===== src/rtl/ddr_iod_dly_pkg.sv =====
// Shared types and constants for the IOD delay-line sequencer.
// Latency: n/a (package only).
// Backpressure: n/a (package only).
package ddr_iod_dly_pkg;

  typedef enum logic [2:0] {
    ST_IDLE,
    ST_CHECK,
    ST_LOAD,
    ST_LGAP,
    ST_SETUP,
    ST_MOVE,
    ST_MGAP,
    ST_RESP
  } state_t;

  localparam logic DIR_INC = 1'b1;
  localparam logic DIR_DEC = 1'b0;

  localparam int DEF_TAP_W    = 8;
  localparam int DEF_LOAD_TAP = 1;

endpackage


===== src/rtl/ddr_iod_dly_gap_timer.sv =====
// Loadable down-counter that spaces delay-line pulses by GAP idle cycles.
// Latency: done asserts on the GAP-th cycle after load (the last idle cycle).
// Backpressure: none; load restarts the count at any time.
// Ports: clk, rst_n (sync, active-low), load (start a gap), done (last gap cycle).
module ddr_iod_dly_gap_timer #(
  parameter int GAP = 3
) (
  input  logic clk,
  input  logic rst_n,
  input  logic load,
  output logic done
);

  localparam int W = $clog2(GAP + 1);

  logic [W-1:0] cnt_q;

  always_ff @(posedge clk) begin
    if (!rst_n) begin
      cnt_q <= '0;
    end else if (load) begin
      cnt_q <= W'(GAP);
    end else if (cnt_q != '0) begin
      cnt_q <= cnt_q - 1'b1;
    end
  end

  // Count runs GAP..1 across the gap; value 1 marks its final cycle.
  assign done = (cnt_q == W'(1));

endmodule


===== src/rtl/ddr_iod_dly_sequencer.sv =====
// Steps a selected IOD lane's dynamic delay line to a requested tap using LOAD and single MOVE pulses.
// Latency: response at T0+3+N*(MOVE_GAP+1) for N steps, +MOVE_GAP+1 when a LOAD is requested; errors at T0+2.
// Backpressure: req_ready only in IDLE; requests presented while busy are ignored, not queued.
// Ports: fab_clk/reset_n (sync, active-low); req_* request handshake; rsp_* one-cycle completion with
//        final tap and error; busy; delay_line_* per-lane MOVE/DIRECTION/LOAD outputs and OUT_OF_RANGE input.
module ddr_iod_dly_sequencer
  import ddr_iod_dly_pkg::*;
#(
  parameter int NUM_LANES = 2,
  parameter int LANE_W    = 1,
  parameter int TAP_W     = DEF_TAP_W,
  parameter int TAP_MAX   = 255,
  parameter int LOAD_TAP  = DEF_LOAD_TAP,
  parameter int MOVE_GAP  = 3
) (
  input  logic                 fab_clk,
  input  logic                 reset_n,
  input  logic                 req_valid,
  output logic                 req_ready,
  input  logic [LANE_W-1:0]    req_lane,
  input  logic                 req_load,
  input  logic [TAP_W-1:0]     req_tap,
  output logic                 rsp_valid,
  output logic                 rsp_err,
  output logic [TAP_W-1:0]     rsp_tap,
  output logic                 busy,
  output logic [NUM_LANES-1:0] delay_line_move,
  output logic [NUM_LANES-1:0] delay_line_direction,
  output logic [NUM_LANES-1:0] delay_line_load,
  input  logic [NUM_LANES-1:0] delay_line_out_of_range
);

  localparam logic [TAP_W-1:0] LOAD_TAP_V  = TAP_W'(LOAD_TAP);
  localparam logic [TAP_W:0]   TAP_MAX_V   = (TAP_W + 1)'(TAP_MAX);
  localparam logic [LANE_W:0]  NUM_LANES_V = (LANE_W + 1)'(NUM_LANES);

  state_t               state_q, state_d;
  logic                 alive_q;
  logic [LANE_W-1:0]    lane_q;
  logic [TAP_W-1:0]     tgt_q;
  logic                 load_q;
  logic [TAP_W-1:0]     cnt_q [NUM_LANES];
  logic [NUM_LANES-1:0] dir_q;
  logic                 rsp_err_q;
  logic [TAP_W-1:0]     rsp_tap_q;

  logic                 accept, lane_ok, tap_ok, dir_now, gap_done;
  logic [LANE_W-1:0]    lane_idx;
  logic [NUM_LANES-1:0] lane_oh;
  logic [TAP_W-1:0]     cur_tap, step_tap;
  logic                 timer_load, cnt_wr, dir_wr, rsp_cap, rsp_err_d;
  logic [TAP_W-1:0]     cnt_wd, rsp_tap_d;

  assign accept   = req_valid && req_ready;
  assign lane_ok  = ({1'b0, lane_q} < NUM_LANES_V);
  assign tap_ok   = ({1'b0, tgt_q} <= TAP_MAX_V);
  // A rejected lane never drives pulses; clamp the index so array reads stay in range.
  assign lane_idx = lane_ok ? lane_q : '0;
  assign lane_oh  = lane_ok ? (NUM_LANES'(1) << lane_idx) : '0;
  assign cur_tap  = cnt_q[lane_idx];
  assign dir_now  = (tgt_q > cur_tap) ? DIR_INC : DIR_DEC;
  assign step_tap = (dir_q[lane_idx] == DIR_INC) ? cur_tap + 1'b1 : cur_tap - 1'b1;

  ddr_iod_dly_gap_timer #(
    .GAP(MOVE_GAP)
  ) u_gap (
    .clk  (fab_clk),
    .rst_n(reset_n),
    .load (timer_load),
    .done (gap_done)
  );

  always_ff @(posedge fab_clk) begin
    if (!reset_n) begin
      state_q   <= ST_IDLE;
      alive_q   <= 1'b0;
      lane_q    <= '0;
      tgt_q     <= '0;
      load_q    <= 1'b0;
      dir_q     <= '0;
      rsp_err_q <= 1'b0;
      rsp_tap_q <= '0;
      for (int i = 0; i < NUM_LANES; i++) cnt_q[i] <= LOAD_TAP_V;
    end else begin
      state_q <= state_d;
      alive_q <= 1'b1;
      if (accept) begin
        lane_q <= req_lane;
        tgt_q  <= req_tap;
        load_q <= req_load;
      end
      if (cnt_wr) cnt_q[lane_idx] <= cnt_wd;
      if (dir_wr) dir_q[lane_idx] <= dir_now;
      if (rsp_cap) begin
        rsp_err_q <= rsp_err_d;
        rsp_tap_q <= rsp_tap_d;
      end
    end
  end

  always_comb begin
    state_d    = state_q;
    timer_load = 1'b0;
    cnt_wr     = 1'b0;
    cnt_wd     = cur_tap;
    dir_wr     = 1'b0;
    rsp_cap    = 1'b0;
    rsp_err_d  = 1'b0;
    rsp_tap_d  = cur_tap;
    case (state_q)
      ST_IDLE: begin
        if (accept) state_d = ST_CHECK;
      end
      ST_CHECK: begin
        if (!lane_ok || !tap_ok) begin
          state_d   = ST_RESP;
          rsp_cap   = 1'b1;
          rsp_err_d = 1'b1;
          rsp_tap_d = lane_ok ? cur_tap : '0;
        end else if (load_q) begin
          state_d = ST_LOAD;
        end else begin
          state_d = ST_SETUP;
        end
      end
      ST_LOAD: begin
        cnt_wr     = 1'b1;
        cnt_wd     = LOAD_TAP_V;
        timer_load = 1'b1;
        state_d    = ST_LGAP;
      end
      ST_LGAP: begin
        if (gap_done) state_d = ST_SETUP;
      end
      ST_SETUP: begin
        // Direction settles here, a full cycle ahead of the first MOVE.
        dir_wr = 1'b1;
        if (tgt_q == cur_tap) begin
          state_d = ST_RESP;
          rsp_cap = 1'b1;
        end else begin
          state_d = ST_MOVE;
        end
      end
      ST_MOVE: begin
        timer_load = 1'b1;
        state_d    = ST_MGAP;
      end
      ST_MGAP: begin
        if (gap_done) begin
          // A range flag means the IOD refused this step, so the counter keeps its old value.
          if (delay_line_out_of_range[lane_idx]) begin
            state_d   = ST_RESP;
            rsp_cap   = 1'b1;
            rsp_err_d = 1'b1;
          end else begin
            cnt_wr = 1'b1;
            cnt_wd = step_tap;
            if (step_tap == tgt_q) begin
              state_d   = ST_RESP;
              rsp_cap   = 1'b1;
              rsp_tap_d = step_tap;
            end else begin
              state_d = ST_MOVE;
            end
          end
        end
      end
      ST_RESP: begin
        state_d = ST_IDLE;
      end
      default: begin
        state_d = ST_IDLE;
      end
    endcase
  end

  always_comb begin
    delay_line_direction = dir_q;
    if (state_q == ST_SETUP) delay_line_direction[lane_idx] = dir_now;
  end

  assign delay_line_move = (state_q == ST_MOVE) ? lane_oh : '0;
  assign delay_line_load = (state_q == ST_LOAD) ? lane_oh : '0;
  assign req_ready       = (state_q == ST_IDLE) && alive_q;
  assign busy            = (state_q != ST_IDLE);
  assign rsp_valid       = (state_q == ST_RESP);
  assign rsp_err         = rsp_valid && rsp_err_q;
  assign rsp_tap         = rsp_tap_q;

endmodule


===== config.mk =====
export PLATFORM = ihp-sg13g2
export DESIGN_NAME = ddr_iod_dly_sequencer
export DESIGN_NICKNAME = d
export VERILOG_FILES = /design/src/rtl/ddr_iod_dly_pkg.sv /design/src/rtl/ddr_iod_dly_gap_timer.sv /design/src/rtl/ddr_iod_dly_sequencer.sv
export SDC_FILE = /design/constraint.sdc
export NUM_CORES = 1
export LEC_CHECK = 0
export BUFFER_PORTS_ARGS = -buffer_cell sg13g2_buf_2
export CORE_UTILIZATION = 55
export CTS_CLUSTER_SIZE = 6
export DETAILED_ROUTE_END_ITERATION = 8
export GPL_TIMING_DRIVEN = 0
export PLACE_DENSITY = 0.77
export SETUP_SLACK_MARGIN = 0.5
export SYNTH_ARGS = -nofsm -noshare
export SYNTH_HDL_FRONTEND = slang
export SYNTH_HIERARCHICAL = 1
export SYNTH_SLANG_ARGS = --single-unit

===== constraint.sdc =====
create_clock -name fab_clk -period 2.65 [get_ports fab_clk]
set_input_delay 0.53 -clock fab_clk [delete_from_list [all_inputs] [get_ports fab_clk]]
set_output_delay 0.53 -clock fab_clk [all_outputs]
set_load 0.1 [all_outputs]

==> summary.md, run 1 <==
| Metric | Value |
|---|---|
| Status | `finished, final reports clean` |
| Final core utilization | `71.4%` |
| IO Port Bufs | `32` |
| CTS buffer count | `9` |
| Initial core utilization | `56.2%` |
| Main combinational cell family by area after synthesis | `simple AND/OR/NAND/NOR gates` |
| Routed wire length | `13300 um` |
| Die Area | `19300 sq um` |
| MaxCap Viol Count | `0` |
| Simple-Gate Fraction of Synth Area | `27.1%` |
| Initial antenna violation count | `0` |
| Post-synth top area cell | `dfrbpq_1` |
| First-pass GRT wire length | `21100 um` |
| Area of the core | `10600 sq um` |
| Compound-Gate Fraction of Synth Area | `14.7%` |
| DP Wirelength | `9950 um` |
| Unrepaired setup endpoints after global routing | `yes` |
| Setup crit end kind | `output port` |
| Vias post-DR | `3422` |
| Final std cells w/o fill | `545` |
| Antenna cells | `0` |
| Largest cells by area after synthesis | `dfrbpq_1, mux2_1, o21ai_1, nand3_1, nor2_1` |
| Clk_skew | `0.00888 ns` |
| DR WL/cell | `24.4 um` |
| Worst VDD drop | `0.00518 V` |
| Data arrival time of the critical path | `1.83 ns` |
| Cts hold-fix bufs | `0` |
| Seq. cell area | `2160 sq um` |
| Slew headroom | `88.7%` |
| Area Growth Syn to Fin | `27.1%` |
| CTS max path bufs | `2` |
| Mapped Cells | `403` |
| FF+latch count, synth | `44` |
| Synth Warn # | `4` |
| Synth cell count leaders | `dfrbpq_1, o21ai_1, nor2_1` |
| Cell variety after synth | `35` |
| PwrDens | `248 nW/um^2` |
| Root Driver | `buf_4` |
| Clock transition at path regs | `0.04 ns` |
| Fin crit share | `89.1%` |
| Max Slew Vio Count | `0` |
| # Taps | `0` |
| First-pass DRT Iterations | `5` |
| Die width | `139 um` |
| Row count | `27` |
| Post-synthesis mux area share | `9.21%` |
| Xor/xnor cell area share of the yosys netlist | `3.42%` |
| Hold Vio Cnt, Final | `0` |
| IO Pins | `33` |
| Synth Cell Area | `5950 sq um` |
| Vias in the first global route | `3337` |
| DRC errors left | `0` |
| Final worst path period need | `2.36 ns` |
| CTS tree | `built` |
| Final Wtd Congestion | `0.480` |
| Worst Tran Pin Value | `0.284 ns` |
| Leakage | `235 nW` |
| Worst-path fanout max | `8` |
| CP Data Required Time | `2.12 ns` |
| Share of cells above drive strength 1 | `16.7%` |
| Overflow after GRT | `0` |
| Post-synth top area share | `36.2%` |
| Inst Count DP | `504` |
| Iter 0 DRT Violations | `275` |
| Count leader, synth | `dfrbpq_1` |
| Critical path startpoint category | `register` |
| Pins over their fanout limit | `0` |
| Total power | `1.88 mW` |
| Critical path class | `register to output port` |
| Vias per Instance | `6.28` |
| Fin nets | `558` |
| Main flop type after synthesis | `dfrbpq_1` |
| H-tree depth | `3` |
| # setup viols final | `0` |
| Routed Antenna Nets | `0` |
| Syn Area/Cell | `14.8 sq um` |
| Sequential fraction of the synthesis area | `36.2%` |
| Worst skew pair latency | `0.24 ns` |
| Multi-input combinational cell area | `3300 sq um` |
| Fill count | `535` |
| GRT Overall Usage | `9.57%` |
| CTS Sinks | `44` |
| Hold crit path type | `register to register` |
| Fmax | `423 MHz` |
| Die H | `139 um` |
| Largest net degree at the start of global routing | `9` |
-- final timing paths --
path | start | endpoint | slack (ns) | cells after the start
setup / recovery | register | delay_line_direction[1] | 0.29 | 15
hold / removal | rsp_tap[0] | rsp_tap[0] | 0.29 | 2
setup reg to reg | register | rsp_tap[4] | 0.38 | 16
hold reg to reg | rsp_tap[0] | rsp_tap[0] | 0.29 | 2
-- logic make-up after synthesis --
| logic type | after synthesis |
|---|---|
| simple gates | 172 |
| other cells | 2 |
| buf+inv | 58 |
| xor+xnor | 14 |
| flops | 44 |
| compound gates | 84 |
| mux | 29 |
-- area by class of cell --
| class | instances | area share (%) |
|---|---|---|
| inverters | 20 | 1.44 |
| clock inverters | 4 | 0.288 |
| repair buffers | 87 | 13.1 |
| plain buffers | 38 | 7.06 |
| clock buffers | 9 | 1.73 |
| flip-flops and latches | 44 | 28.5 |
| tie cells | 44 | 4.23 |
| multi-input cells | 299 | 43.6 |
-- timing repair --
action / in CTS / in global routing
gates resized for setup: 39 / 21
setup buffers: 21 / 7
pin swaps: 14 / 19
endpoints found under the setup margin: 17 / 17
-- stage by stage --
step / setup TNS [ns] / setup WS, ns / instance area, sq um / hold WS (ns)
6_report: 0 / 0.289 / 7560 / 0.294
3_3_place_gp: 0 / 0.394 / 6550 / 0.282
2_1_floorplan: 0 / 0.481 / 6260 / 0.266
3_5_place_dp: -0.656 / -0.117 / 6750 / 0.286
4_1_cts: 0 / 0.270 / 7340 / 0.298
5_1_grt: 0 / 0.159 / 7560 / 0.321
-- power breakdown --
group | internal (mW) | total, mW | switching (mW)
combinational | 0.240 | 0.618 | 0.378
sequential | 0.960 | 0.980 | 0.0202
clock | 0.129 | 0.280 | 0.150
total | 1.33 | 1.88 | 0.549
-- critical path: stages (launching register included) --
cell and delay, ns:
dfrbpq_2 0.21, buf_16 0.08, buf_16 0.08, buf_16 0.07, buf_16 0.07, mux2_1 0.13
buf_2 0.09, buf_8 0.07, nand2_2 0.04, a221oi_1 0.16, buf_1 0.11, o21ai_1 0.06
o21ai_1 0.06, a21oi_2 0.09, mux2_2 0.17, buf_8 0.11
-- registers in the layout, indices dropped and copies added, names as in the netlist, named ones only --
name and cells:
cnt_q 16, rsp_tap 8, tgt_q 8, state_q 3
dir_q 2, u_gap/cnt_q 2, alive_q 1, lane_q 1
load_q 1, rsp_err_q 1
-- per-layer routing --
metal / global-route usage, % / share of wire (%) / wire length [um] / vias up
Metal4: 0.724 / 7.9 / 1050 / 15
Metal5: 0.0370 / 0.52 / 69 / -
Metal1: - / - / - / 1697
Metal3: 14.7 / 43 / 5650 / 191
Metal2: 24.1 / 49 / 6500 / 1519
-- placed cells by master (no fill, tap or decap), types with 15 or more instances in the layout --
master / count
o21ai_1: 31
a21oi_1: 19
inv_1: 24
and2_1: 19
buf_4: 15
nor2_1: 30
buf_1: 60
nand3_1: 26
buf_2: 39
tiehi: 44
nand2_1: 24
dfrbpq_1: 43
mux2_1: 25
Note: power is estimated with default switching activity, not from simulation.
==> run 2, diff against run 1 <==
--- a/config.mk
+++ b/config.mk
@@ -5,7 +5,7 @@
 export SDC_FILE = /design/constraint.sdc
 export NUM_CORES = 1
 export LEC_CHECK = 0
-export BUFFER_PORTS_ARGS = -buffer_cell sg13g2_buf_2
+export BUFFER_PORTS_ARGS = -buffer_cell sg13g2_buf_4
 export CORE_UTILIZATION = 55
 export CTS_CLUSTER_SIZE = 6
 export DETAILED_ROUTE_END_ITERATION = 8
==> summary.md, run 2 (synthesis results as in run 1) <==
| Metric | Value |
|---|---|
| Final Wtd Congestion | `0.490 (+2.1%)` |
| Pins over their fanout limit | `0 (unchanged)` |
| Post-DP Area | `6920 sq um (+2.6%)` |
| Final worst path period need | `2.40 ns (+0.0432 ns)` |
| Die width | `139 um (unchanged)` |
| Share of cells above drive strength 1 | `18.1% (+1.4 points)` |
| Routed Antenna Nets | `0 (unchanged)` |
| Slew headroom | `89.0% (+0.32 points)` |
| Critical Path Sink | `delay_line_direction[0]` |
| Status | `finished, final reports clean` |
| Multi-input combinational cell area | `3310 sq um (+0.28%)` |
| Critical path startpoint category | `register` |
| Unrepaired setup endpoints after global routing | `yes` |
| Critical path class | `register to output port` |
| R2R Path End | `rsp_tap[1]` |
| CTS Sinks | `44 (unchanged)` |
| Fmax | `416 MHz (-1.8%)` |
| GRT Overall Usage | `10.1% (+0.53 points)` |
| Clk_skew | `0.00837 ns (-0.000514 ns)` |
| Root Driver | `buf_4` |
| CP Data Required Time | `2.12 ns (about the same)` |
| Area Growth Syn to Fin | `31.0%` |
| IO Port Bufs | `32 (unchanged)` |
| Max Slew Vio Count | `0 (unchanged)` |
| Worst Reg-to-Reg Cells | `17 (+1)` |
| Seq. cell area | `2160 sq um (unchanged)` |
| Final core utilization | `73.6% (+2.2 points)` |
| Largest net degree at the start of global routing | `9 (unchanged)` |
| First-pass GRT wire length | `22200 um (+4.8%)` |
| Iter 0 DRT Violations | `331 (+20%)` |
| Vias post-DR | `3536 (+3.3%)` |
| Area of the core | `10600 sq um (unchanged)` |
| Die Area | `19300 sq um (unchanged)` |
| Leakage | `226 nW (-3.9%)` |
| DR WL Metal3 | `5780 um (+2.2%)` |
| Worst VDD drop | `0.00419 V (-19%)` |
| CTS buffer count | `9 (unchanged)` |
| Cts hold-fix bufs | `0 (unchanged)` |
| CTS tree | `built` |
| Commonest cells after routing, fill and taps aside | `buf_1, buf_4, tiehi` |
| CTS max path bufs | `2 (unchanged)` |
| Largest Register | `cnt_q` |
| Data arrival time of the critical path | `1.87 ns (+0.04 ns)` |
| Antenna cells | `0 (unchanged)` |
| Worst skew pair latency | `0.24 ns (about the same)` |
| H-tree depth | `3 (unchanged)` |
| Hold Vio Cnt, Final | `0 (unchanged)` |
| Flop2flop setup slack | `0.29 ns (-0.09 ns)` |
| Fin Setup TNS | `0 ns (unchanged)` |
| DRC errors left | `0 (unchanged)` |
| Initial core utilization | `56.2% (unchanged)` |
| Commonest non-fill, non-tap cell in the layout | `buf_1` |
| # setup viols final | `0 (unchanged)` |
| Fin nets | `572 (+2.5%)` |
| Routed wire length | `14000 um (+5.1%)` |
| Wire length on Metal2 | `6730 um (+3.4%)` |
| Clock transition at path regs | `0.05 ns (about the same)` |
| First-pass DRT Iterations | `4 (-1)` |
| Row count | `27 (unchanged)` |
| DP Wirelength | `10200 um (+2.6%)` |
| Worst Tran Pin Value | `0.276 ns (-0.00805 ns)` |
| DR WL/cell | `25.0 um (+2.5%)` |
| Hold crit path type | `register to register` |
| Routed wl Metal4 | `1420 um (+36%)` |
| PwrDens | `246 nW/um^2 (-0.86%)` |
| Die H | `139 um (unchanged)` |
| Vias in the first global route | `3505 (+5.0%)` |
| Vias per Instance | `6.33 (+0.74%)` |
| Initial antenna violation count | `0 (unchanged)` |
| MaxCap Viol Count | `0 (unchanged)` |
| Max reg flops | `16 (unchanged)` |
| Worst-path fanout max | `8 (unchanged)` |
| IO Pins | `33 (unchanged)` |
| Overflow after GRT | `0 (unchanged)` |
| Post-route design area | `7790 sq um (+3.1%)` |
| Fill count | `505 (-5.6%)` |
| Setup crit end kind | `output port` |
| Fin crit share | `90.7% (+1.6 points)` |
| # Taps | `0 (unchanged)` |
## run 2: how the worst min path moves through the flow
stage / slack (ns) / endpoint / cells after the start / from
final: 0.30 / cnt_q[0][7] / 2 / cnt_q[0][7]
after detailed placement: 0.28 / cnt_q[1][7] / 2 / cnt_q[1][7]
after global routing: 0.32 / cnt_q[0][1] / 2 / cnt_q[0][1]
after floorplan: 0.27 / cnt_q[0][1] / 2 / cnt_q[0][1]
after CTS: 0.30 / cnt_q[1][7] / 2 / cnt_q[1][7]
after global placement: 0.28 / cnt_q[1][7] / 2 / cnt_q[1][7]
## run 2: routing by layer
metal / global-route usage [%] / part of all wire, % / up-vias
Metal5: 0 / 0.19 / -
Metal4: 1.28 / 10 / 4
Metal3: 14.5 / 41 / 213
Metal2: 26.3 / 48 / 1586
Metal1: - / - / 1733
## run 2: power breakdown
part	total (mW)	internal (mW)	switching, mW
Clock	0.286	0.129	0.156
Sequential	0.979	0.959	0.0200
Combinational	0.654	0.267	0.387
## run 2: area by class of cell
class                   count  share of cell area (%)
multi-input cells         299                    42.4
clock buffers               9                    1.68
flip-flops and latches     44                    27.7
tie cells                  44                    4.10
plain buffers              38                    6.83
clock inverters             4                   0.280
repair buffers            101                    15.6
inverters                  20                    1.40
## run 2: through the flow
| step | instances | total power, mW | hold WS [ns] | worst slack [ns] |
|---|---|---|---|---|
| after CTS | 547 | 1.91 | 0.296 | 0.240 |
| final | 559 | 1.92 | 0.303 | 0.245 |
| after global placement | 477 | 1.52 | 0.282 | 0.391 |
| after detailed placement | 504 | 1.56 | 0.283 | -0.245 |
| after floorplan | 445 | 1.40 | 0.266 | 0.481 |
| after global routing | 559 | 2.01 | 0.323 | 0.0835 |
## run 2: timing repair
item	4_1_cts	5_1_grt
setup buffers	30	12
endpoints found under the setup margin	20	25
gates resized for setup	55	12
pin swaps	25	14
## run 2: critical path: stages (launching register included)
cell      delay (ns)
dfrbpq_2        0.22
buf_16          0.08
buf_16          0.07
buf_1           0.10
mux2_1          0.19
buf_4           0.11
xnor2_1         0.13
o21ai_1         0.09
buf_4           0.10
nor3_2          0.11
nand2_1         0.08
a21oi_2         0.09
mux2_1          0.14
buf_8           0.12
==> run 3, diff against run 2 <==
--- a/config.mk
+++ b/config.mk
@@ -11,7 +11,7 @@
 export DETAILED_ROUTE_END_ITERATION = 8
 export GPL_TIMING_DRIVEN = 0
 export PLACE_DENSITY = 0.77
-export SETUP_SLACK_MARGIN = 0.5
+export SETUP_SLACK_MARGIN = 0.15
 export SYNTH_ARGS = -nofsm -noshare
 export SYNTH_HDL_FRONTEND = slang
 export SYNTH_HIERARCHICAL = 1
==> summary.md, run 3 (synthesis results as in run 1) <==
| Metric | Value |
|---|---|
| Max reg flops | `16 (unchanged)` |
| Initial core utilization | `56.2% (unchanged)` |
| Critical path startpoint category | `register` |
| CTS Sinks | `44 (unchanged)` |
| Clk_skew | `0.00977 ns (+0.00141 ns)` |
| Final worst path period need | `2.39 ns (-0.0117 ns)` |
| Fmax | `418 MHz (+0.49%)` |
| Multi-input combinational cell area | `3270 sq um (-1.1%)` |
| Seq. cell area | `2160 sq um (unchanged)` |
| Status | `finished, final reports clean` |
| Pins over their fanout limit | `0 (unchanged)` |
| First-pass GRT wire length | `20400 um (-8.1%)` |
| Worst skew pair latency | `0.24 ns (about the same)` |
| # Taps | `0 (unchanged)` |
| PwrDens | `252 nW/um^2 (+2.4%)` |
| Setup crit end kind | `output port` |
| First-pass DRT Iterations | `4 (unchanged)` |
| Cts hold-fix bufs | `0 (unchanged)` |
| Worst VDD drop | `0.00264 V (-37%)` |
| Critical Path Sink | `delay_line_direction[1]` |
| Hold crit path type | `register to register` |
| Slew headroom | `88.3% (-0.69 points)` |
| Critical path class | `register to output port` |
| Leakage | `245 nW (+8.4%)` |
| Post-DP Area | `6910 sq um (-0.10%)` |
| Flop2flop setup slack | `0.26 ns (-0.03 ns)` |
| Worst Reg-to-Reg Cells | `15 (-2)` |
| MaxCap Viol Count | `0 (unchanged)` |
| Data arrival time of the critical path | `1.86 ns (about the same)` |
| Routed Antenna Nets | `0 (unchanged)` |
| Inst Count DP | `504 (unchanged)` |
| Hold Path Depth | `2 (unchanged)` |
| Vias in the first global route | `3279 (-6.4%)` |
| Vias per Instance | `6.37 (+0.68%)` |
| Fill count | `528 (+4.6%)` |
| Worst Tran Pin Value | `0.293 ns (+0.0173 ns)` |
| Pint | `1.33 mW (-2.0%)` |
| Iter 0 DRT Violations | `313 (-5.4%)` |
| Die width | `139 um (unchanged)` |
| # setup viols final | `0 (unchanged)` |
| Initial antenna violation count | `0 (unchanged)` |
| CTS buffer count | `9 (unchanged)` |
| Area of the core | `10600 sq um (unchanged)` |
| Flop pwr share | `52.5% (+1.5 points)` |
| Root Driver | `buf_4` |
| Switching Share | `29.0% (-0.39 points)` |
| CTS max path bufs | `2 (unchanged)` |
| DRC errors left | `0 (unchanged)` |
| IO Pins | `33 (unchanged)` |
| Area Growth Syn to Fin | `24.6%` |
| Routed wire length | `13000 um (-6.7%)` |
| DP Wirelength | `10000 um (-1.6%)` |
| Clock transition at path regs | `0.05 ns (about the same)` |
| Final Wtd Congestion | `0.485 (-1.1%)` |
| Hold Vio Cnt, Final | `0 (unchanged)` |
| DR WL/cell | `24.5 um (-2.0%)` |
| IO Port Bufs | `32 (unchanged)` |
| Worst-path fanout max | `8 (unchanged)` |
| CP Data Required Time | `2.12 ns (about the same)` |
| Clk network pwr share | `15.1% (+0.2 points)` |
| Die Area | `19300 sq um (unchanged)` |
| Final core utilization | `70.0% (-3.6 points)` |
| Combinational Power Share | `32.4% (-1.7 points)` |
| Final std cells w/o fill | `532 (-4.8%)` |
| Unrepaired setup endpoints after global routing | `yes` |
| Total power | `1.87 mW (-2.6%)` |
| Largest Register | `cnt_q` |
| H-tree depth | `3 (unchanged)` |
| GRT Overall Usage | `9.22% (-0.89 points)` |
| NetSw | `0.542 mW (-3.9%)` |
| Commonest non-fill, non-tap cell in the layout | `buf_1` |
| Share of cells above drive strength 1 | `15.0% (-3.0 points)` |
| Overflow after GRT | `0 (unchanged)` |
| Post-route design area | `7410 sq um (-4.8%)` |
| Commonest cells after routing, fill and taps aside | `buf_1, buf_4, tiehi` |
| Fin nets | `545 (-4.7%)` |
| CTS tree | `built` |
| Die H | `139 um (unchanged)` |
| Row count | `27 (unchanged)` |
| R2R Path End | `rsp_tap[5]` |
| Setup ws final | `0.257 ns (+0.0117 ns)` |
| Fin crit share | `90.3% (-0.44 points)` |
| Largest net degree at the start of global routing | `9 (unchanged)` |
| Antenna cells | `0 (unchanged)` |
| Vias post-DR | `3388 (-4.2%)` |
| Max Slew Vio Count | `0 (unchanged)` |
| Pre-CTS setup slack | `-0.223 ns (+0.0224 ns)` |
[run 3: cell count changes in the layout (fill, tap and decap cells not counted), moves of 2 or more]
| cell | previous run | this run |
|---|---|---|
| nor3_1 | 9 | 11 |
| nor3_2 | 4 | 2 |
| nand2_1 | 22 | 27 |
| buf_1 | 67 | 51 |
| buf_8 | 15 | 5 |
| mux2_2 | 3 | 1 |
| buf_4 | 47 | 44 |
| nand2_2 | 6 | 1 |
| mux2_1 | 25 | 27 |
[run 3: worst min-delay path by stage]
stage / start / to / slack (ns)
6_report: cnt_q[0][7] / cnt_q[0][7] / 0.30
5_1_grt: cnt_q[0][7] / cnt_q[0][7] / 0.32
4_1_cts: cnt_q[1][7] / cnt_q[1][7] / 0.30
3_5_place_dp: cnt_q[1][7] / cnt_q[1][7] / 0.28
3_3_place_gp: cnt_q[0][7] / cnt_q[0][7] / 0.28
2_1_floorplan: cnt_q[0][1] / cnt_q[0][1] / 0.27
[run 3: power by group through the flow]
stage / combinational, mW / clock [mW] / sequential, mW
after floorplan: 0.415 / 0 / 0.987
after global placement: 0.528 / 0 / 0.990
after detailed placement: 0.558 / 0 / 0.993
after CTS: 0.578 / 0.288 / 0.981
after global routing: 0.657 / 0.314 / 0.983
final: 0.606 / 0.283 / 0.981
[run 3: area by class of cell]
cell class,instances,share of cell area (%)
buffer,38,6.56
timing repair buffer,74,12.4
sequential,44,29.1
clock inverter,4,0.294
clock buffer,9,1.76
inverter,20,1.47
tie,44,4.31
multi-input combinational,299,44.1
[run 3: worst max-delay path, stage by stage, from the launching register on]
cell	delay [ns]
dfrbpq_2	0.21
buf_16	0.09
buf_16	0.08
buf_16	0.07
buf_16	0.07
mux2_1	0.15
buf_8	0.09
buf_16	0.07
nand2_2	0.04
a221oi_1	0.17
nor3_1	0.08
o21ai_1	0.13
a21oi_2	0.10
mux2_1	0.17
buf_8	0.12
[run 3: per-layer routing]
layer | GRT usage (%) | up-vias | routed length, um
Metal2 | 23.9 | 1518 | 6420
Metal4 | 0.724 | 6 | 1140
Metal5 | 0 | - | 69
Metal1 | - | 1673 | -
Metal3 | 13.6 | 191 | 5390
[run 3: repair_timing]
| item | 4_1_cts | 5_1_grt |
|---|---|---|
| endpoints found under the setup margin | 12 | 12 |
| setup buffers | 3 | 12 |
| resized for setup | 15 | 17 |
| pin swaps | 5 | 10 |
[run 3: through the flow]
step,hold slack [ns],setup TNS (ns)
floorplan,0.266,0
global placement,0.282,0
detailed placement,0.284,-1.43
CTS,0.298,0
global route,0.321,0
finish,0.300,0
